This run uses the IHP SG13G2 PDK with a modified .lib file. The gates' delay, capacitance and power values were changed, so the results differ from those of the original IHP SG13G2. The other PDK files (.lef, .gds, wire RC) are unchanged.

### config.mk
export PLATFORM = ihp-sg13g2
export DESIGN_NAME = board_mem_scheduler_flat
export DESIGN_NICKNAME = d
export VERILOG_FILES = /design/src/rtl/board_pkg.sv /design/src/rtl/board_mem_scheduler_if.sv /design/src/rtl/board_mem_scheduler_step_scheduler.sv /design/src/rtl/board_mem_scheduler.sv /design/src/flat_wrapper.sv
export SDC_FILE = /design/constraint.sdc
export NUM_CORES = 1
export LEC_CHECK = 0
export ABC_AREA = 1
export BUFFER_PORTS_ARGS = -buffer_cell sg13g2_buf_2
export CAP_MARGIN = 10
export CORE_AREA = 35 35 103 106
export DETAILED_ROUTE_END_ITERATION = 6
export DIE_AREA = 0 0 138 141
export LIB_FILES = /design/modified/sg13g2_stdcell_typ_1p20V_25C.lib
export PLACE_DENSITY = 0.79
export SKIP_CTS_REPAIR_TIMING = 1
export SLEW_MARGIN = 40
export SYNTH_ARGS = -nofsm -noshare
export SYNTH_HDL_FRONTEND = slang
export SYNTH_HIERARCHICAL = 1
export SYNTH_SLANG_ARGS = --single-unit
### constraint.sdc
create_clock -name clk -period 1 [get_ports clk]
set_input_delay 0.05 -clock clk [delete_from_list [all_inputs] [get_ports clk]]
set_output_delay 0.05 -clock clk [all_outputs]
set_load 0.02 [all_outputs]
### src/rtl/board_pkg.sv
// Shared constants, types and scheduler state encoding for the snake board memory scheduler.
package board_pkg;

  localparam int unsigned H_DISPLAY    = 640;
  localparam int unsigned V_DISPLAY    = 480;
  localparam int unsigned BOARD_ADDR_W = 8;
  localparam int unsigned CELL_W       = 4;

  typedef logic [CELL_W-1:0] cell_t;

  typedef enum logic [1:0] {
    IDLE,
    COUNT,
    RUN
  } sched_state_t;

endpackage

### src/rtl/board_mem_scheduler_if.sv
// Single-port board RAM bus: master drives the port, slave is the RAM.
interface board_mem_scheduler_if #(
  parameter int unsigned ADDR_W = 8,
  parameter int unsigned DATA_W = 4
);

  logic              mem_en;
  logic              mem_we;
  logic [ADDR_W-1:0] mem_addr;
  logic [DATA_W-1:0] mem_wdata;
  logic [DATA_W-1:0] mem_rdata;

  modport master (
    output mem_en,
    output mem_we,
    output mem_addr,
    output mem_wdata,
    input  mem_rdata
  );

  modport slave (
    input  mem_en,
    input  mem_we,
    input  mem_addr,
    input  mem_wdata,
    output mem_rdata
  );

endinterface

### src/rtl/board_mem_scheduler_step_scheduler.sv
// Frame tick from the beam position and a game-step scheduler with sticky overrun detection.
module step_scheduler #(
  parameter int unsigned V_DISPLAY = board_pkg::V_DISPLAY,
  parameter int unsigned SPEED_W   = 4
) (
  input  logic               clk,
  input  logic               rst,
  input  logic [9:0]         px,
  input  logic [9:0]         py,
  input  logic               enable,
  input  logic [SPEED_W-1:0] speed,
  input  logic               step_done,
  output logic               frame_tick,
  output logic               step_start,
  output logic               overrun
);

  import board_pkg::*;

  localparam logic [9:0] VBlankLine = 10'(V_DISPLAY);

  sched_state_t       state;
  logic [SPEED_W-1:0] cnt;
  logic               tick_hit;

  assign tick_hit = (px == 10'd0) && (py == VBlankLine);

  always_ff @(posedge clk) begin
    if (rst) begin
      state      <= IDLE;
      cnt        <= '0;
      frame_tick <= 1'b0;
      step_start <= 1'b0;
      overrun    <= 1'b0;
    end else begin
      frame_tick <= tick_hit;
      step_start <= 1'b0;
      unique case (state)
        IDLE: begin
          if (enable) begin
            cnt   <= speed;
            state <= COUNT;
          end
        end
        COUNT: begin
          if (!enable) begin
            state <= IDLE;
          end else if (frame_tick) begin
            if (cnt == '0) begin
              step_start <= 1'b1;
              state      <= RUN;
            end else begin
              cnt <= cnt - 1'b1;
            end
          end
        end
        RUN: begin
          // step_done beats a coincident frame_tick; that tick is neither counted nor an overrun.
          if (!enable) begin
            state <= IDLE;
          end else if (step_done) begin
            cnt   <= speed;
            state <= COUNT;
          end else if (frame_tick && (cnt == '0)) begin
            overrun <= 1'b1;
          end
        end
        default: state <= IDLE;
      endcase
    end
  end

endmodule

### src/rtl/board_mem_scheduler.sv
// Board RAM owner: renderer/game arbitration, read return and game-step scheduling.
// Define ARB_HBLANK_EN to also grant the game during horizontal blank of visible lines.
module board_mem_scheduler #(
  parameter int unsigned ADDR_W    = board_pkg::BOARD_ADDR_W,
  parameter int unsigned DATA_W    = board_pkg::CELL_W,
  parameter int unsigned H_DISPLAY = board_pkg::H_DISPLAY,
  parameter int unsigned V_DISPLAY = board_pkg::V_DISPLAY,
  parameter int unsigned SPEED_W   = 4
) (
  input  logic                  clk,
  input  logic                  rst,
  input  logic [9:0]            px,
  input  logic [9:0]            py,
  input  logic                  enable,
  input  logic [SPEED_W-1:0]    speed,
  output logic                  frame_tick,
  output logic                  step_start,
  input  logic                  step_done,
  output logic                  overrun,
  input  logic                  ren_req,
  input  logic [ADDR_W-1:0]     ren_addr,
  output logic                  ren_gnt,
  output logic                  ren_rvalid,
  input  logic                  game_req,
  input  logic                  game_we,
  input  logic [ADDR_W-1:0]     game_addr,
  input  logic [DATA_W-1:0]     game_wdata,
  output logic                  game_gnt,
  output logic                  game_rvalid,
  output logic [DATA_W-1:0]     rdata,
  board_mem_scheduler_if.master mem
);

  import board_pkg::*;

  localparam logic [9:0] VisLines = 10'(V_DISPLAY);
  localparam logic [9:0] VisPix   = 10'(H_DISPLAY);

  logic              vis;
  logic              game_win;
  logic              ren_rv_q;
  logic              game_rv_q;
  logic [DATA_W-1:0] rdata_q;

  assign vis = (py < VisLines);

`ifdef ARB_HBLANK_EN
  assign game_win = !vis || (px >= VisPix);
`else
  assign game_win = !vis;
`endif

  // Grants are masked during reset so no RAM access, write or otherwise, happens in that cycle.
  assign ren_gnt  = ren_req && !rst;
  assign game_gnt = game_req && !ren_req && game_win && !rst;

  assign mem.mem_en    = ren_gnt || game_gnt;
  assign mem.mem_we    = game_gnt && game_we;
  assign mem.mem_addr  = ren_gnt ? ren_addr : (game_gnt ? game_addr : '0);
  assign mem.mem_wdata = game_gnt ? game_wdata : '0;

  always_ff @(posedge clk) begin
    if (rst) begin
      ren_rv_q  <= 1'b0;
      game_rv_q <= 1'b0;
      rdata_q   <= '0;
    end else begin
      ren_rv_q  <= ren_gnt;
      game_rv_q <= game_gnt && !game_we;
      if (ren_rv_q || game_rv_q) begin
        rdata_q <= mem.mem_rdata;
      end
    end
  end

  // Return data passes straight through in the valid cycle and is held from rdata_q afterwards.
  assign ren_rvalid  = ren_rv_q && !rst;
  assign game_rvalid = game_rv_q && !rst;
  assign rdata       = rst ? '0 : ((ren_rv_q || game_rv_q) ? mem.mem_rdata : rdata_q);

  step_scheduler #(
    .V_DISPLAY (V_DISPLAY),
    .SPEED_W   (SPEED_W)
  ) u_step_scheduler (
    .clk        (clk),
    .rst        (rst),
    .px         (px),
    .py         (py),
    .enable     (enable),
    .speed      (speed),
    .step_done  (step_done),
    .frame_tick (frame_tick),
    .step_start (step_start),
    .overrun    (overrun)
  );

endmodule

### src/flat_wrapper.sv
// flat-port wrapper written by rule: the top's interface ports become plain ports
module board_mem_scheduler_flat import board_pkg::*;
#(
  parameter int unsigned ADDR_W    = board_pkg::BOARD_ADDR_W,
  parameter int unsigned DATA_W    = board_pkg::CELL_W,
  parameter int unsigned H_DISPLAY = board_pkg::H_DISPLAY,
  parameter int unsigned V_DISPLAY = board_pkg::V_DISPLAY,
  parameter int unsigned SPEED_W   = 4
)
  (clk, rst, px, py, enable, speed, frame_tick, step_start, step_done, overrun, ren_req, ren_addr, ren_gnt, ren_rvalid, game_req, game_we, game_addr, game_wdata, game_gnt, game_rvalid, rdata, mem_mem_en, mem_mem_we, mem_mem_addr, mem_mem_wdata, mem_mem_rdata);
  board_mem_scheduler_if #(.ADDR_W(ADDR_W), .DATA_W(DATA_W)) mem_i ();
  input  logic clk;
  input  logic rst;
  input  logic [9:0] px;
  input  logic [9:0] py;
  input  logic enable;
  input  logic [SPEED_W-1:0] speed;
  output logic frame_tick;
  output logic step_start;
  input  logic step_done;
  output logic overrun;
  input  logic ren_req;
  input  logic [ADDR_W-1:0] ren_addr;
  output logic ren_gnt;
  output logic ren_rvalid;
  input  logic game_req;
  input  logic game_we;
  input  logic [ADDR_W-1:0] game_addr;
  input  logic [DATA_W-1:0] game_wdata;
  output logic game_gnt;
  output logic game_rvalid;
  output logic [DATA_W-1:0] rdata;
  output wire logic [$bits(mem_i.mem_en)-1:0] mem_mem_en;
  output wire logic [$bits(mem_i.mem_we)-1:0] mem_mem_we;
  output wire logic [$bits(mem_i.mem_addr)-1:0] mem_mem_addr;
  output wire logic [$bits(mem_i.mem_wdata)-1:0] mem_mem_wdata;
  input wire logic [$bits(mem_i.mem_rdata)-1:0] mem_mem_rdata;
  assign mem_mem_en = mem_i.mem_en;
  assign mem_mem_we = mem_i.mem_we;
  assign mem_mem_addr = mem_i.mem_addr;
  assign mem_mem_wdata = mem_i.mem_wdata;
  assign mem_i.mem_rdata = mem_mem_rdata;
  board_mem_scheduler #(.ADDR_W(ADDR_W), .DATA_W(DATA_W), .H_DISPLAY(H_DISPLAY), .V_DISPLAY(V_DISPLAY), .SPEED_W(SPEED_W)) u_core (.clk(clk), .rst(rst), .px(px), .py(py), .enable(enable), .speed(speed), .frame_tick(frame_tick), .step_start(step_start), .step_done(step_done), .overrun(overrun), .ren_req(ren_req), .ren_addr(ren_addr), .ren_gnt(ren_gnt), .ren_rvalid(ren_rvalid), .game_req(game_req), .game_we(game_we), .game_addr(game_addr), .game_wdata(game_wdata), .game_gnt(game_gnt), .game_rvalid(game_rvalid), .rdata(rdata), .mem(mem_i));
endmodule
### ihp-sg13g2_excerpts/config.mk
# From ihp-sg13g2/config.mk (excerpt)
# The design's config.mk overrides what is set with ?=.
export DONT_USE_CELLS += \
sg13g2_lgcp_1 \
sg13g2_sighold \
sg13g2_slgcp_1 \
sg13g2_dfrbp_2
export IO_PLACER_V ?= Metal2
export IO_PLACER_H ?= Metal3
export MIN_ROUTING_LAYER    ?= Metal2
export MAX_ROUTING_LAYER    ?= Metal5
### ihp-sg13g2_excerpts/tech.lef
# From ihp-sg13g2/lef/sg13g2_tech.lef (excerpt)
LAYER Metal2
  TYPE ROUTING ;
  DIRECTION VERTICAL ;
  PITCH 0.48 ;
  WIDTH 0.20 ;
END Metal2
LAYER Metal3
  TYPE ROUTING ;
  DIRECTION HORIZONTAL ;
  PITCH 0.42 ;
  WIDTH 0.20 ;
END Metal3
LAYER Metal4
  TYPE ROUTING ;
  DIRECTION VERTICAL ;
  PITCH 0.48 ;
  WIDTH 0.20 ;
END Metal4
LAYER Metal5
  TYPE ROUTING ;
  DIRECTION HORIZONTAL ;
  PITCH 0.42 ;
  WIDTH 0.20 ;
END Metal5
# From ihp-sg13g2/lef/sg13g2_stdcell.lef (excerpt)
SITE CoreSite
  CLASS CORE ;
  SIZE 0.48 BY 3.78 ;
END CoreSite
### ihp-sg13g2_excerpts/setRC.tcl
# From ihp-sg13g2/setRC.tcl (excerpt)
# kohm/um and pF/um, for estimates until the routed wires are extracted.
set_layer_rc -layer Metal2 -resistance 2.53519E-03 -capacitance 1.69121E-04
set_layer_rc -layer Metal3 -resistance 1.54329E-03 -capacitance 1.82832E-04
set_layer_rc -layer Metal4 -resistance 6.31424E-04 -capacitance 1.66454E-04
set_layer_rc -layer Metal5 -resistance 6.84051E-04 -capacitance 8.57431E-05
set_wire_rc -signal -resistance 2.07259E-03 -capacitance 1.73072E-04
set_wire_rc -clock -resistance 2.48603E-03 -capacitance 1.44812E-04
### ihp-sg13g2_excerpts/modified/cells.lib
/* Modified .lib (not the original IHP SG13G2 values) */
/* An excerpt, not the whole library; the values are the modified ones that the flow read. It holds,
   for a selection of cell families, the type with the most total area after synthesis of run 1. It
   also covers part of the worst setup path after synthesis of run 1. Some of that path's arcs have
   their delay table, with only the index points near the path's slews and loads. The other tables
   are samples, cut to their first index points. Other cells, attributes and tables are omitted. */
/* /design/modified/sg13g2_stdcell_typ_1p20V_25C.lib (modified) */
library (sg13g2_stdcell_typ_1p20V_25C) {
  delay_model : table_lookup;
  capacitive_load_unit (1,pf);
  leakage_power_unit : "1pW";
  time_unit : "1ns";
  voltage_unit : "1V";
  nom_voltage : 1.2;
  power_lut_template (POWER_7x7ds1) {
    variable_1 : input_transition_time;
    variable_2 : total_output_net_capacitance;
  }
  lu_table_template (TIMING_DELAY_7x7ds1) {
    variable_1 : input_net_transition;
    variable_2 : total_output_net_capacitance;
  }
  power_lut_template (passive_POWER_7x1ds1) {
    variable_1 : input_transition_time;
  }
  cell (sg13g2_a21oi_1) {
    area : 9.072;
    cell_leakage_power : 60.6728;
    pin (Y) {
      direction : "output";
      function : "!((A1*A2)+B1)";
      timing () {
        related_pin : "A1";
        timing_sense : negative_unate;
        timing_type : combinational;
        cell_rise (TIMING_DELAY_7x7ds1) {
          index_1 ("0.0186, 0.0966");
          index_2 ("0.001, 0.0234");
          values ( \
            "0.0666125, 0.253758", \
            "0.10316, 0.29985" \
          );
        }
      }
    }
    pin (A1) {
      direction : "input";
      capacitance : 0.00232072;
      rise_capacitance : 0.00229916;
      fall_capacitance : 0.00234228;
    }
    pin (A2) {
      direction : "input";
      capacitance : 0.00234811;
      rise_capacitance : 0.00238378;
      fall_capacitance : 0.00231243;
    }
    pin (B1) {
      direction : "input";
      capacitance : 0.00221628;
      rise_capacitance : 0.00227058;
      fall_capacitance : 0.002162;
    }
  }
  cell (sg13g2_buf_8) {
    area : 23.5872;
    cell_leakage_power : 284.003;
    pin (X) {
      direction : "output";
      function : "A";
      timing () {
        related_pin : "A";
        timing_sense : positive_unate;
        timing_type : combinational;
        cell_rise (TIMING_DELAY_7x7ds1) {
          index_1 ("0.0186, 0.0966, 0.174");
          index_2 ("0.001, 0.1872, 0.312");
          values ( \
            "0.0631336, 0.145443, 0.195013", \
            "0.105857, 0.189495, 0.238897", \
            "0.133652, 0.219509, 0.268804" \
          );
        }
      }
    }
    pin (A) {
      direction : "input";
      capacitance : 0.0060817;
      rise_capacitance : 0.00618328;
      fall_capacitance : 0.00598013;
    }
  }
  cell (sg13g2_dfrbpq_1) {
    area : 48.9888;
    cell_leakage_power : 219.522;
    pin (Q) {
      direction : "output";
      function : "IQ";
      timing () {
        related_pin : "CLK";
        timing_sense : non_unate;
        timing_type : rising_edge;
        cell_fall (TIMING_DELAY_7x7ds1) {
          index_1 ("0.0186, 0.0966, 0.174");
          index_2 ("0.001, 0.0234");
          values ( \
            "0.186685, 0.253033", \
            "0.232192, 0.298692", \
            "0.262784, 0.329249" \
          );
        }
      }
    }
    pin (CLK) {
      direction : "input";
      capacitance : 0.0025758;
      rise_capacitance : 0.0027615;
      fall_capacitance : 0.00235916;
      internal_power () {
        rise_power (passive_POWER_7x1ds1) {
          index_1 ("0.0186, 0.0966");
          values ( \
            "0.00596527, 0.00575667" \
          );
        }
      }
    }
    pin (D) {
      direction : "input";
      capacitance : 0.00132025;
      rise_capacitance : 0.00131086;
      fall_capacitance : 0.00132964;
    }
    pin (RESET_B) {
      direction : "input";
      capacitance : 0.00473059;
      rise_capacitance : 0.00473983;
      fall_capacitance : 0.00472289;
    }
    ff (IQ,IQN) {
      clear : "RESET_B'";
      clocked_on : "CLK";
      next_state : "D";
    }
  }
  cell (sg13g2_inv_1) {
    area : 5.4432;
    cell_leakage_power : 29.6115;
    pin (Y) {
      direction : "output";
      function : "!(A)";
      timing () {
        related_pin : "A";
        timing_sense : negative_unate;
        timing_type : combinational;
        cell_rise (TIMING_DELAY_7x7ds1) {
          index_1 ("0.0186, 0.0966, 0.174");
          index_2 ("0.001, 0.0234, 0.039");
          values ( \
            "0.0217986, 0.0899907, 0.135825", \
            "0.0422234, 0.135022, 0.182683", \
            "0.0524269, 0.170692, 0.223911" \
          );
        }
      }
    }
    pin (A) {
      direction : "input";
      capacitance : 0.00223661;
      rise_capacitance : 0.00227698;
      fall_capacitance : 0.00219625;
    }
  }
  cell (sg13g2_nand2_1) {
    area : 7.2576;
    cell_leakage_power : 38.9979;
    pin (Y) {
      direction : "output";
      function : "!(A*B)";
      timing () {
        related_pin : "A";
        timing_sense : negative_unate;
        timing_type : combinational;
        cell_rise (TIMING_DELAY_7x7ds1) {
          index_1 ("0.0186, 0.0966, 0.174");
          index_2 ("0.001, 0.0234");
          values ( \
            "0.0197647, 0.0755685", \
            "0.0380239, 0.112676", \
            "0.047136, 0.142078" \
          );
        }
      }
      internal_power () {
        related_pin : "B";
        rise_power (POWER_7x7ds1) {
          index_1 ("0.0186, 0.0966");
          index_2 ("0.001, 0.0234, 0.039");
          values ( \
            "0.00105498, 0.00113478, 0.00112143", \
            "0.000972477, 0.00106115, 0.00106396" \
          );
        }
      }
    }
    pin (A) {
      direction : "input";
      capacitance : 0.00199129;
      rise_capacitance : 0.00202007;
      fall_capacitance : 0.00196251;
    }
    pin (B) {
      direction : "input";
      capacitance : 0.0020549;
      rise_capacitance : 0.00213626;
      fall_capacitance : 0.00197354;
    }
  }
  cell (sg13g2_nor2_1) {
    area : 7.2576;
    cell_leakage_power : 35.6571;
    pin (Y) {
      direction : "output";
      function : "!(A+B)";
      timing () {
        related_pin : "A";
        timing_sense : negative_unate;
        timing_type : combinational;
        cell_rise (TIMING_DELAY_7x7ds1) {
          index_1 ("0.0186, 0.0966");
          index_2 ("0.001, 0.0234");
          values ( \
            "0.0356557, 0.146979", \
            "0.055769, 0.173434" \
          );
        }
      }
      timing () {
        related_pin : "B";
        timing_sense : negative_unate;
        timing_type : combinational;
        cell_fall (TIMING_DELAY_7x7ds1) {
          index_1 ("0.0186, 0.0966");
          index_2 ("0.001, 0.0234");
          values ( \
            "0.0186479, 0.0626795", \
            "0.036717, 0.101814" \
          );
        }
      }
      internal_power () {
        related_pin : "B";
        rise_power (POWER_7x7ds1) {
          index_1 ("0.0186, 0.0966, 0.174");
          index_2 ("0.001, 0.0234");
          values ( \
            "0.00113793, 0.00135076", \
            "0.00109543, 0.00122173", \
            "0.00117393, 0.00121046" \
          );
        }
      }
    }
    pin (A) {
      direction : "input";
      capacitance : 0.00209807;
      rise_capacitance : 0.0020784;
      fall_capacitance : 0.00211773;
    }
    pin (B) {
      direction : "input";
      capacitance : 0.00201415;
      rise_capacitance : 0.00206501;
      fall_capacitance : 0.00196328;
    }
  }
  cell (sg13g2_nor3_1) {
    area : 9.072;
    pin (Y) {
      direction : "output";
      function : "!(A+B+C)";
      timing () {
        related_pin : "B";
        timing_sense : negative_unate;
        timing_type : combinational;
        cell_rise (TIMING_DELAY_7x7ds1) {
          index_1 ("0.0186, 0.0966");
          index_2 ("0.001, 0.0234, 0.039");
          values ( \
            "0.0606295, 0.22964, 0.34589", \
            "0.0820105, 0.25406, 0.370622" \
          );
        }
      }
    }
    pin (A) {
      direction : "input";
      capacitance : 0.00207758;
      rise_capacitance : 0.00204939;
      fall_capacitance : 0.00210576;
    }
    pin (B) {
      direction : "input";
      capacitance : 0.00208536;
      rise_capacitance : 0.00207873;
      fall_capacitance : 0.002092;
    }
    pin (C) {
      direction : "input";
      capacitance : 0.00200014;
      rise_capacitance : 0.00205356;
      fall_capacitance : 0.00194672;
    }
  }
  cell (sg13g2_o21ai_1) {
    area : 9.072;
    cell_leakage_power : 91.1808;
    pin (Y) {
      direction : "output";
      function : "!((A1+A2)*B1)";
      timing () {
        related_pin : "A1";
        timing_sense : negative_unate;
        timing_type : combinational;
        cell_rise (TIMING_DELAY_7x7ds1) {
          index_1 ("0.0186, 0.0966, 0.174");
          index_2 ("0.001, 0.0234");
          values ( \
            "0.0561469, 0.187847", \
            "0.0800926, 0.215067", \
            "0.0956626, 0.238363" \
          );
        }
      }
    }
    pin (A1) {
      direction : "input";
      capacitance : 0.00232637;
      rise_capacitance : 0.00239028;
      fall_capacitance : 0.00226245;
    }
    pin (A2) {
      direction : "input";
      capacitance : 0.00230501;
      rise_capacitance : 0.002434;
      fall_capacitance : 0.00217603;
    }
    pin (B1) {
      direction : "input";
      capacitance : 0.00221464;
      rise_capacitance : 0.00227674;
      fall_capacitance : 0.00215255;
    }
  }
  cell (sg13g2_tiehi) {
    area : 7.2576;
    cell_leakage_power : 32.517;
    pin (L_HI) {
      direction : "output";
      function : "1";
    }
  }
}
The following results are with the modified .lib, not the original.
Word level (Yosys, flattened, before mapping)
Index checks and enable logic that the tools add are counted.
Widths: inputs -> output; s select.
{"block": "op_classes", "add_sub_neg": 1, "eq_ne": 12, "bitwise": 4, "n_mux": 20, "magnitude_cmp": 1, "reduce_logical": 24}
{"operator": "$mux 4", "n": 9}
{"operator": "$mux 8", "n": 2}
{"operator": "$mux 2", "n": 6}
{"operator": "$ne 2x2->1 const B", "n": 6}
{"operator": "$pmux 4 s3", "n": 1}
{"operator": "$eq 10x9->1 const B", "n": 1}
{"operator": "$logic_and 1x1->1", "n": 10}
{"operator": "$logic_not 10->1", "n": 1}
{"operator": "$lt 10x9->1 const B", "n": 1}
{"operator": "$ne 3x3->1 const B", "n": 3}
{"operator": "$reduce_and 4->1", "n": 2}
{"operator": "$reduce_and 7->1", "n": 1}
{"operator": "$pmux 2 s3", "n": 1}
{"operator": "$logic_not 1->1", "n": 4}
{"operator": "$logic_not 4->1", "n": 1}
{"operator": "$not 1->1", "n": 4}
{"operator": "$reduce_or 4->1", "n": 1}
{"operator": "$sub 4x1->4 const B", "n": 1}
{"operator": "$reduce_bool 3->1", "n": 1}
{"operator": "$eq 2x1->1 const B", "n": 1}
{"operator": "$eq 2x2->1 const B", "n": 1}
{"operator": "$logic_not 2->1", "n": 1}
{"operator": "$logic_or 1x1->1", "n": 2}
{"operator": "$mux 1", "n": 1}
{"block": "word_totals", "word_cells": 70, "in_bits": 55, "output_inout_bits": 25, "reg_bits": 15}

Logic depth before layout (Yosys ltp)
Gate-level depths: netlist of run 1.
{"block": "depth", "ltp_word": 6, "depth_mapped": 8, "depth_no_buf": 8}

Modules after synthesis
The synthesis of run 1 kept the hierarchy.
{"mod": "step_scheduler", "n_inst": 1, "cells_each": 90, "area_per_inst_um2": 1114.0}
{"mod": "board_mem_scheduler", "n_inst": 1, "cells_each": 68, "area_per_inst_um2": 845.5}

Least setup slack after synthesis of run 1
OpenSTA, ideal clock, no wires.
{"block": "synth_path", "kind": "register to register", "from": "register u_core.ren_rv_q", "to": "register u_core.rdata_q[0]", "path_buffers": 0, "slack_ps": 245, "arrival_time_ps": 523, "setup_ps": 232, "required_time_ps": 768, "path_stages_with_launch": 4, "cell_sequence": "dfrbpq_1 > nor2_1 > nor2_1 > nor3_1"}
{"block": "synth_between", "elab_chain_len": 3}
{"element": "start: declaration", "line_no": "board_mem_scheduler.sv:41", "source": "logic ren_rv_q;"}
{"element": "start signal: assignment", "line_no": "board_mem_scheduler.sv:68", "source": "ren_rv_q <= ren_gnt;"}
{"element": "$logic_or 1x1->1"}
{"element": "$mux 4 (2 in series)"}
{"element": "named net rdata[0]", "line_no": "flat_wrapper.sv:32", "source": "output logic [DATA_W-1:0] rdata;"}
{"element": "end signal: assignment", "line_no": "board_mem_scheduler.sv:71", "source": "rdata_q <= mem.mem_rdata;"}
{"element": "end: declaration", "line_no": "board_mem_scheduler.sv:43", "source": "logic [DATA_W-1:0] rdata_q;"}
The timed path passes the listed nets, and every way through them passes these cells.
A chain may end at the register's enable or synchronous reset.

Worst setup path after layout of run 1
{"block": "layout_path", "from": "register u_core.ren_rv_q", "to": "output rdata[1]"}
{"block": "layout_between", "elab_chain_len": 3}
{"element": "$logic_or 1x1->1", "line_no": "board_mem_scheduler.sv:79", "source": "assign rdata = rst ? '0 : ((ren_rv_q || game_rv_q) ? mem.mem_rdata : rdata_q);"}
{"element": "$mux 4 (2 in series)", "line_no": "board_mem_scheduler.sv:79"}
{"element": "end: declaration", "line_no": "flat_wrapper.sv:32"}
No other way between the ends.

The excerpt's cells in the synthesized netlist of run 1
{"cell_type": "dfrbpq_1", "n": 15, "total_area_um2": 734.8}
{"cell_type": "nand2_1", "n": 45, "total_area_um2": 326.6}
{"cell_type": "nor2_1", "n": 28, "total_area_um2": 203.2}
{"cell_type": "inv_1", "n": 10, "total_area_um2": 54.4}
{"cell_type": "nor3_1", "n": 6, "total_area_um2": 54.4}
{"cell_type": "buf_8", "n": 2, "total_area_um2": 47.2}
{"cell_type": "o21ai_1", "n": 4, "total_area_um2": 36.3}
{"cell_type": "tiehi", "n": 2, "total_area_um2": 14.5}
{"cell_type": "a21oi_1", "n": 1, "total_area_um2": 9.1}
{"cell_type": "other types (13)", "n": 45, "total_area_um2": 479.0}
{"cell_type": "total", "n": 158, "total_area_um2": 1959.6}

Worst setup path after synthesis of run 1, arc by arc
OpenSTA, ideal clock, no wires.
{"block": "synth_launch", "kind": "register to register", "launch_clk_at_ns": 0.0000}
{"cell_type": "dfrbpq_1", "arc": "CLK to Q", "edge_in_out": "rise to fall", "in_slew_ns": 0.0000, "load_pF": 0.0037, "cell_delay_ns": 0.1837}
{"cell_type": "nor2_1", "arc": "A to Y", "edge_in_out": "fall to rise", "in_slew_ns": 0.0268, "load_pF": 0.0105, "cell_delay_ns": 0.0854}
{"cell_type": "nor2_1", "arc": "B to Y", "edge_in_out": "rise to fall", "in_slew_ns": 0.0892, "load_pF": 0.0021, "cell_delay_ns": 0.0381}
{"cell_type": "nor3_1", "arc": "B to Y", "edge_in_out": "fall to rise", "in_slew_ns": 0.0240, "load_pF": 0.0213, "cell_delay_ns": 0.2155}
{"block": "synth_path_end", "arrival_time_ns": 0.5228, "required_time_ns": 0.7679, "slack_ns": 0.2451}

The following results are with the modified .lib, not the original.
==> impl_metrics.tcl, run 1 <==
set metrics [dict create \
    gp_routability_congestion 0.613 \
    fmax_ghz 1.15 \
    p_total_w 0.000897 \
    cts.clk_slew.worst_paths_ns 0.05 \
    tightestPinTransition_ns 0.124 \
    n_tap_cell 0 \
    slowest_delay_ns 0.23 \
    track_usage_pct 4.23 \
    wl_metal4_microns 43 \
    end_kind "output pin" \
    dr.max_layer_used "Metal4" \
    cp_max_fo 5 \
    cp_slowest_cell "dfrbpq_1" \
    fin_tns_setup_ns 0 \
    core_sq_um 4600 \
    ys_ff_latch 15 \
    crit_chain "nor2_1 > inv_1 > nor2_1 > nor3_1 > buf_2" \
    skew_ns 0.00609 \
    drt_pass1_iterations 4 \
    syn_inst 158 \
    dieArea_sq_um 19500 \
    crit_path_start_kind "flop" \
    drv_fanout 0 \
    post-route-drc-count 0 \
    ys_warn_count 5 \
    area_growth_pct 44.4 \
    critical_path_arrival_ns 0.82 \
    synth_area_leader_cell "dfrbpq_1" \
    syn-cell-area_sq_um 1960 \
    rsz0062_at_grt "no" \
    io_pins 80 \
    syn_area_per_cell_sq_um 12.4 \
    clk_path_buf_depth 2 \
    row_count 18 \
    nFillCells 293 \
    power_density_nw_per_um2 317 \
    ant_nets 0 \
    drv_slew 0 \
    die_h_microns 141 \
    crit_path_frequent_cell "nor2_1" \
    antenna_cells 0 \
    criticalPathCategory "flop to output pin" \
    post-place-ws_ns 0.202 \
    hp-class "input port to flop" \
    final_cell_area_sq_um 2830 \
    setup_viol 0 \
    drt_wl_total_mm 6.17 \
    cts_buffers 5 \
    drtIter0Drc 42 \
    vias_per_cell 4.57 \
    ys.flop_type "dfrbpq_1" \
    fin_util_pct 61.5 \
    yosys.area.top_type_share_pct 37.5 \
    die_w_microns 138 \
    start_util_pct 42.6 \
    grt_overflow_total 0 \
    fin_crit_sh_pct 87.1 \
    layout_commonest_cell "buf_2" \
    cts_tree "built" \
    grt_pass1_wl_mm 8.55 \
    htree_levels 2 \
    drive_above_1_share_pct 41.5 \
    wl_metal2_mm 3.01 \
    min_period_ns 0.871 \
    relSlewSlack_pct 95.0 \
    grt_pass1_vias 1201 \
    status "complete, no violations" \
    layout_setup_ws_ns 0.129 \
    ys_seq_area_share_pct 37.5 \
    synth_cell_types 22 \
    port_buffers 79 \
    nets 314 \
    dpl_cell_area_sq_um 2740 \
    maxCapViolations 0 \
    mostFrequentLayoutCells "buf_2, nand2_1, nor2_1" \
    wl_metal3_mm 3.12 \
    leakagePower_nw 62.7 \
    cts.sinks 15 \
    ir_drop_mv 6.01 \
    cts_root_buf "buf_2" \
    synthTopCellsByArea "dfrbpq_1, nand2_1, nor2_1" \
    dp_hpwl_mm 5.60 \
    required_ns 0.95 \
    finalHoldViolations 0 \
    dr_total_vias 1179 \
    routedWlPerCell_microns 23.9 \
    insertion_delay_ns 0.19 \
    grt_max_degree 8 \
    antenna_found_initial 0 \
]
## power by group
group | internal [W] | switching (W) | total, W
Combinational | 0.0000892 | 0.000127 | 0.000216
Sequential | 0.000458 | 0.00000905 | 0.000467
Clock | 0.0000925 | 0.000121 | 0.000214
Total | 0.000640 | 0.000258 | 0.000897
## worst max-delay path, delay by kind of cell, from the launching register on
kind,cells,cell delay [ns]
DFF,1,0.23
buffers and inverters,2,0.21
and+or+nand+nor,3,0.20
## cells by family (layout without fill, tap and decap cells)
group | after synthesis | count (layout) | share of synthesized area [%]
buffers and inverters | 17 | 104 | 7.59
AOI/OAI and AO/OA | 5 | 5 | 2.31
DFF | 15 | 15 | 37.5
other | 2 | 15 | 0.741
and+or+nand+nor | 119 | 119 | 51.9
## through the flow
stage | instances | hold slack (ns)
floorplan | 171 | 0.108
global placement | 250 | 0.180
detailed placement | 250 | 0.182
CTS | 256 | -0.0320
global route | 258 | 0.00127
finish | 258 | 0.0180
## flip-flops by register name, indices dropped and copies added, names as in the netlist
register                            flops
u_core/game_rv_q                        1
u_core/rdata_q                          4
u_core/ren_rv_q                         1
u_core/u_step_scheduler/cnt             4
u_core/u_step_scheduler/frame_tick      1
u_core/u_step_scheduler/overrun         1
u_core/u_step_scheduler/state           2
u_core/u_step_scheduler/step_start      1
## per-layer routing
metal,track usage (%),up-vias
Metal2,9.15,487
Metal4,0,0
Metal5,0,-
Metal1,-,680
Metal3,7.89,12
## synthesized netlist by cell type (2+ instances only)
cell type,count
nor2_2,6
nor2b_1,11
buf_8,2
nand2_1,45
nor3_1,6
nor2b_2,8
nand3_1,3
nor2_1,28
inv_1,10
nand2_2,2
nor3_2,2
inv_2,3
tiehi,2
nand2b_1,3
o21ai_1,4
nand4_1,2
nor4_1,2
dfrbpq_1,15
## final cells by class
cell class	instances	area [sq um]	share of cell area [%]
multi-input combinational	124	1060	37.5
timing repair buffer	84	771	27.2
sequential	15	735	26.0
tie	15	109	3.85
inverter	14	94.3	3.33
clock buffer	6	59.9	2.12
## path summary, 6_finish.rpt
kind                                                    start                                           to  slack (ns)  depth (start not counted)
setup reg to reg  u_core/u_step_scheduler/cnt[0]$_SDFFE_PP0P_  u_core/u_step_scheduler/cnt[0]$_SDFFE_PP0P_        0.18                          8
hold / removal                                            rst                   u_core/ren_rv_q$_SDFF_PP0_        0.02                          2
hold reg to reg                     u_core/rdata_q[0]$_DFF_P_                    u_core/rdata_q[0]$_DFF_P_        0.33                          2
setup / recovery                   u_core/ren_rv_q$_SDFF_PP0_                                     rdata[1]        0.13                          5
(Power assumes the default switching activity.)
==> run 2: changes to the inputs <==
CELL_PAD_IN_SITES_DETAIL_PLACEMENT = 1   (was unset)
CELL_PAD_IN_SITES_GLOBAL_PLACEMENT = 2   (was unset)
CORE_AREA = 35 35 115 149   (was 35 35 103 106)
DIE_AREA = 0 0 150 184   (was 0 0 138 141)
PLACE_DENSITY = unset   (was 0.79)
PLACE_DENSITY_LB_ADDON = 0.1   (was unset)
The following results are with the modified .lib, not the original.
==> impl_metrics.tcl, run 2 (synthesis gave the netlist of run 1 again) <==
set metrics [dict create \
    maxCapViolations 0 \
    required_ns 0.95 \
    dieArea_sq_um 27600 \
    tightestPinTransition_ns 0.136 \
    clk_path_buf_depth 2 \
    die_h_microns 184 \
    insertion_delay_ns 0.20 \
    dp_hpwl_mm 6.34 \
    end_kind "output pin" \
    cp_slowest_cell "dfrbpq_1" \
    port_buffers 79 \
    cts_root_buf "buf_4" \
    drive_above_1_share_pct 42.6 \
    dpl.cell_count 250 \
    die_w_microns 150 \
    slowest_delay_ns 0.23 \
    mostFrequentLayoutCells "buf_2, nand2_1, nor2_1" \
    routedWlPerCell_microns 27.2 \
    skew_ns 0.00304 \
    drt_pass1_iterations 4 \
    rsz0062_at_grt "no" \
    ir_drop_mv 0.862 \
    antenna_cells 0 \
    crit_chain "nor2_2 > nor2_1 > nor3_1 > buf_2" \
    min_period_ns 0.870 \
    grt_pass1_vias 1351 \
    grt_overflow_total 0 \
    drv_slew 0 \
    cts_tree "built" \
    leakagePower_nw 192 \
    cts.clk_slew.worst_paths_ns 0.04 \
    status "complete, no violations" \
    drv_fanout 0 \
    fmax_ghz 1.15 \
    vias_per_cell 4.51 \
    cts_buffers 5 \
    io_pins 80 \
    post-route-drc-count 0 \
    fin_tns_setup_ns 0 \
    cp_max_fo 5 \
    n_tap_cell 0 \
    criticalPathCategory "flop to output pin" \
    power_density_nw_per_um2 340 \
    htree_levels 2 \
    layout_commonest_cell "buf_2" \
    area_growth_pct 46.2 \
    row_count 29 \
    crit_buf_inv 1 \
    grt_pass1_wl_mm 9.86 \
    cts.sinks 15 \
    start_util_pct 22.4 \
    drtIter0Drc 37 \
    whs_ns 0.0160 \
    critical_path_arrival_ns 0.82 \
    nets 314 \
    ant_nets 0 \
    grt_max_degree 9 \
    crit_path_start_kind "flop" \
    antenna_found_initial 0 \
    finalHoldViolations 0 \
    track_usage_pct 3.55 \
    final_cell_count_no_fill 258 \
    cp_top_family "flip-flops" \
    setup_viol 0 \
    gp_routability_congestion 0.574 \
    core_sq_um 8730 \
    hp-class "input port to flop" \
    relSlewSlack_pct 94.6 \
    fin_crit_sh_pct 87.0 \
    dr_total_vias 1164 \
    drt_wl_total_mm 7.01 \
    largest_registers "u_core/rdata_q (4), u_core/u_step_scheduler/cnt (4), u_core/u_step_scheduler/state (2)" \
]
run 2: cell types whose count changed in the layout (fill, tap and decap cells not counted):
cell and change:
buf_1 -1, buf_4 +5, inv_1 -1, nor2_2 +1
buf_2 -4, nor2_1 -1, inv_2 +1
run 2: cell type report:
cell class,instances,area [sq um]
Multi-Input combinational cell,124,1070
Inverter,14,96.2
Sequential cell,15,735
Fill cell,707,5870
Clock buffer,6,87.1
Tie cell,15,109
Timing Repair Buffer,84,773
run 2: path summary, 6_finish.rpt:
kind / start / end / slack (ns) / cells past startpoint
min reg2reg: u_core/rdata_q[1]$_DFF_P_ / u_core/rdata_q[1]$_DFF_P_ / 0.32 / 2
min: ren_req / u_core/ren_rv_q$_SDFF_PP0_ / 0.02 / 2
max: u_core/ren_rv_q$_SDFF_PP0_ / rdata[2] / 0.13 / 4
max reg2reg: u_core/u_step_scheduler/cnt[0]$_SDFFE_PP0P_ / u_core/u_step_scheduler/state[1]$_SDFFE_PP0P_ / 0.17 / 7
run 2: per-layer routing:
| metal | routed length (microns) | vias up | track usage, % |
|---|---|---|---|
| Metal5 | 0 | - | 0 |
| Metal4 | 0 | 0 | 0 |
| Metal3 | 3320 | 0 | 5.97 |
| Metal2 | 3690 | 484 | 8.46 |
| Metal1 | - | 680 | - |
run 2: per-stage QoR:
stage | utilization [%] | cell area (sq um) | power [W] | worst slack (ns)
2_1_floorplan | - | 2050 | 0.000588 | 0.245
3_3_place_gp | 31.4 | 2740 | 0.000695 | 0.127
3_5_place_dp | 31.4 | 2740 | 0.000694 | 0.155
4_1_cts | 32.4 | 2830 | 0.000990 | 0.0298
5_1_grt | 32.8 | 2860 | 0.00106 | 0.00517
6_report | 32.8 | 2860 | 0.000973 | 0.130
run 2: report_power, final:
group / switching [W] / internal, W
Clock: 0.000135 / 0.000151
Sequential: 0.00000949 / 0.000459
Combinational: 0.000129 / 0.0000897
Total: 0.000273 / 0.000700
==> run 3: changes to the inputs <==
ABC_AREA = unset   (was 1)
CORE_AREA = 35 35 112 146   (was 35 35 115 149)
DIE_AREA = 0 0 147 181   (was 0 0 150 184)
The following results are with the modified .lib, not the original.
==> impl_metrics.tcl, run 3 <==
set metrics [dict create \
    finalHoldViolations 0 \
    port_buffers 79 \
    status "finished with violations" \
    crit_buf_inv 1 \
    clk_path_buf_depth 2 \
    r2r-end "u_core/u_step_scheduler/cnt[1]$_SDFFE_PP0P_" \
    die_w_microns 147 \
    insertion_delay_ns 0.20 \
    syn_inst 139 \
    critical_path_arrival_ns 1.09 \
    power_frac_comb_pct 21.7 \
    end_kind "flop" \
    drive_above_1_share_pct 40.6 \
    routedWlPerCell_microns 31.4 \
    gp_routability_congestion 0.577 \
    vias_per_cell 5.11 \
    maxCapViolations 0 \
    largest_registers "u_core/rdata_q (4), u_core/u_step_scheduler/cnt (4), u_core/u_step_scheduler/state (2)" \
    cp_slowest_cell "dfrbpq_2" \
    ff2ff_path_depth 5 \
    ys_seq_area_share_pct 39.7 \
    hold_start "ren_req" \
    cts_tree "built" \
    drtIter0Drc 58 \
    track_usage_pct 3.82 \
    tightestPinTransition_ns 0.231 \
    rsz0062_at_grt "yes" \
    syn_area_per_cell_sq_um 13.3 \
    layout_commonest_cell "buf_2" \
    drv_fanout 0 \
    required_ns 1.04 \
    post-route-drc-count 0 \
    setup_viol 4 \
    cp_top_family "compound AO/OA/AOI/OAI gates" \
    crit_chain "or4_1 > a22oi_1 > buf_2 > o21ai_1 > a21oi_2" \
    yosysMostFrequentCell "o21ai_1" \
    mostFrequentLayoutCells "buf_2, o21ai_1, tiehi" \
    io_pins 80 \
    drt_pass1_iterations 4 \
    p_clk_share_pct 30.4 \
    holdPathStages 2 \
    cp_max_fo 7 \
    crit_cells 5 \
    core_sq_um 8130 \
    cts.clk_slew.worst_paths_ns 0.04 \
    synthTopCellsByArea "dfrbpq_1, o21ai_1, nand2_1" \
    slowest_delay_ns 0.24 \
    antenna_found_initial 0 \
    cell_internal_pwr_w 0.000689 \
    r2r-start "u_core/u_step_scheduler/cnt[1]$_SDFFE_PP0P_" \
    crit_path_start_kind "flop" \
    power_frac_seq_pct 47.9 \
    yosys.area.top_type_share_pct 39.7 \
    rrSetupSlack_ns -0.06 \
    hp-class "input port to flop" \
    dr_total_vias 1246 \
    drt_wl_total_mm 7.67 \
    p_sw_w 0.000274 \
    leakagePower_nw 174 \
    ys.flop_type "dfrbpq_1" \
    ys_warn_count 5 \
    synth_common_cells "o21ai_1, dfrbpq_1, inv_1, nand2_1, a21oi_1" \
    criticalPathCategory "flop to flop" \
    min_period_ns 1.06 \
    cts.sinks 15 \
    htree_levels 2 \
    layout_setup_ws_ns -0.0572 \
    grt_pass1_vias 1375 \
    fmax_ghz 0.946 \
    grt_pass1_wl_mm 10.7 \
    fin_crit_sh_pct 106 \
    grt_overflow_total 0 \
    syn-cell-area_sq_um 1850 \
    cts_buffers 5 \
    die_h_microns 181 \
    start_util_pct 22.7 \
    violations "negative setup slack" \
    dp_hpwl_mm 6.73 \
    nets 300 \
    synth_area_leader_cell "dfrbpq_1" \
    grt_max_degree 9 \
    ir_drop_mv 1.82 \
    area_growth_pct 54.2 \
    row_count 28 \
    switching_share_pct 28.5 \
    cts_root_buf "buf_4" \
    ys_ff_latch 15 \
    relSlewSlack_pct 90.8 \
    antenna_cells 0 \
    synth_cell_types 27 \
    min_to "u_core/ren_rv_q$_SDFF_PP0_" \
    fin_util_pct 35.1 \
    ant_nets 0 \
    whs_ns 0.0314 \
    n_tap_cell 0 \
    power_density_nw_per_um2 338 \
    drv_slew 0 \
    dieArea_sq_um 26600 \
    skew_ns 0.00613 \
]
## run 3: changes by cell type after synthesis, sizes merged, moves of 6 or more
| cell | before | now |
|---|---|---|
| o21ai | 4 | 18 |
| nand2 | 47 | 13 |
| a21oi | 1 | 11 |
| nand3 | 3 | 9 |
| nor2 | 34 | 9 |
| nor2b | 19 | 5 |
## run 3: area by class of cell
class                      count  area, sq um
clock buffer                   6         87.1
fill                         638         5280
inverter                      13         70.8
multi-input combinational    101         1010
sequential                    15          742
tie                           15          109
timing repair buffer          94          836
## run 3: power groups by stage
stage	sequential, W	combinational (W)	clock [W]
finish	0.000462	0.000209	0.000293
global route	0.000464	0.000236	0.000341
CTS	0.000460	0.000203	0.000302
detailed placement	0.000465	0.000202	0
global placement	0.000464	0.000195	0
floorplan	0.000463	0.0000937	0
## run 3: cell families after synthesis
logic type	count (synthesis)	synth area share, %
and+or+nand+nor	65	31.8
AOI/OAI and AO/OA	33	17.2
buffers and inverters	21	7.56
DFF	15	39.7
muxes	3	2.94
other	2	0.785
## run 3: worst max-delay path by stage
stage | from | to
after detailed placement | u_core/u_step_scheduler/cnt[2]$_SDFFE_PP0P_ | u_core/u_step_scheduler/cnt[1]$_SDFFE_PP0P_
final | u_core/u_step_scheduler/cnt[1]$_SDFFE_PP0P_ | u_core/u_step_scheduler/cnt[1]$_SDFFE_PP0P_
after global placement | u_core/u_step_scheduler/cnt[2]$_SDFFE_PP0P_ | u_core/u_step_scheduler/cnt[0]$_SDFFE_PP0P_
after CTS | u_core/u_step_scheduler/cnt[2]$_SDFFE_PP0P_ | u_core/u_step_scheduler/cnt[1]$_SDFFE_PP0P_
after floorplan | u_core/u_step_scheduler/cnt[2]$_SDFFE_PP0P_ | u_core/u_step_scheduler/cnt[0]$_SDFFE_PP0P_
after global routing | u_core/u_step_scheduler/cnt[1]$_SDFFE_PP0P_ | u_core/u_step_scheduler/cnt[1]$_SDFFE_PP0P_
## run 3: per-stage QoR
stage / TNS [ns] / power (W) / instances / area (sq um) / setup WS, ns
CTS: -0.147 / 0.000965 / 242 / 2770 / -0.0493
global placement: 0 / 0.000659 / 236 / 2690 / 0.0230
detailed placement: -0.0605 / 0.000667 / 236 / 2690 / -0.0304
floorplan: -0.00308 / 0.000557 / 152 / 1940 / -0.00308
finish: -0.145 / 0.000964 / 244 / 2850 / -0.0572
global route: -0.430 / 0.00104 / 244 / 2850 / -0.100
## run 3: routing by layer
layer	wire length [microns]	GRT usage, %	vias up
Metal5	0	0	-
Metal4	24	0	0
Metal3	3180	5.80	8
Metal2	4460	9.88	549
Metal1	-	-	689
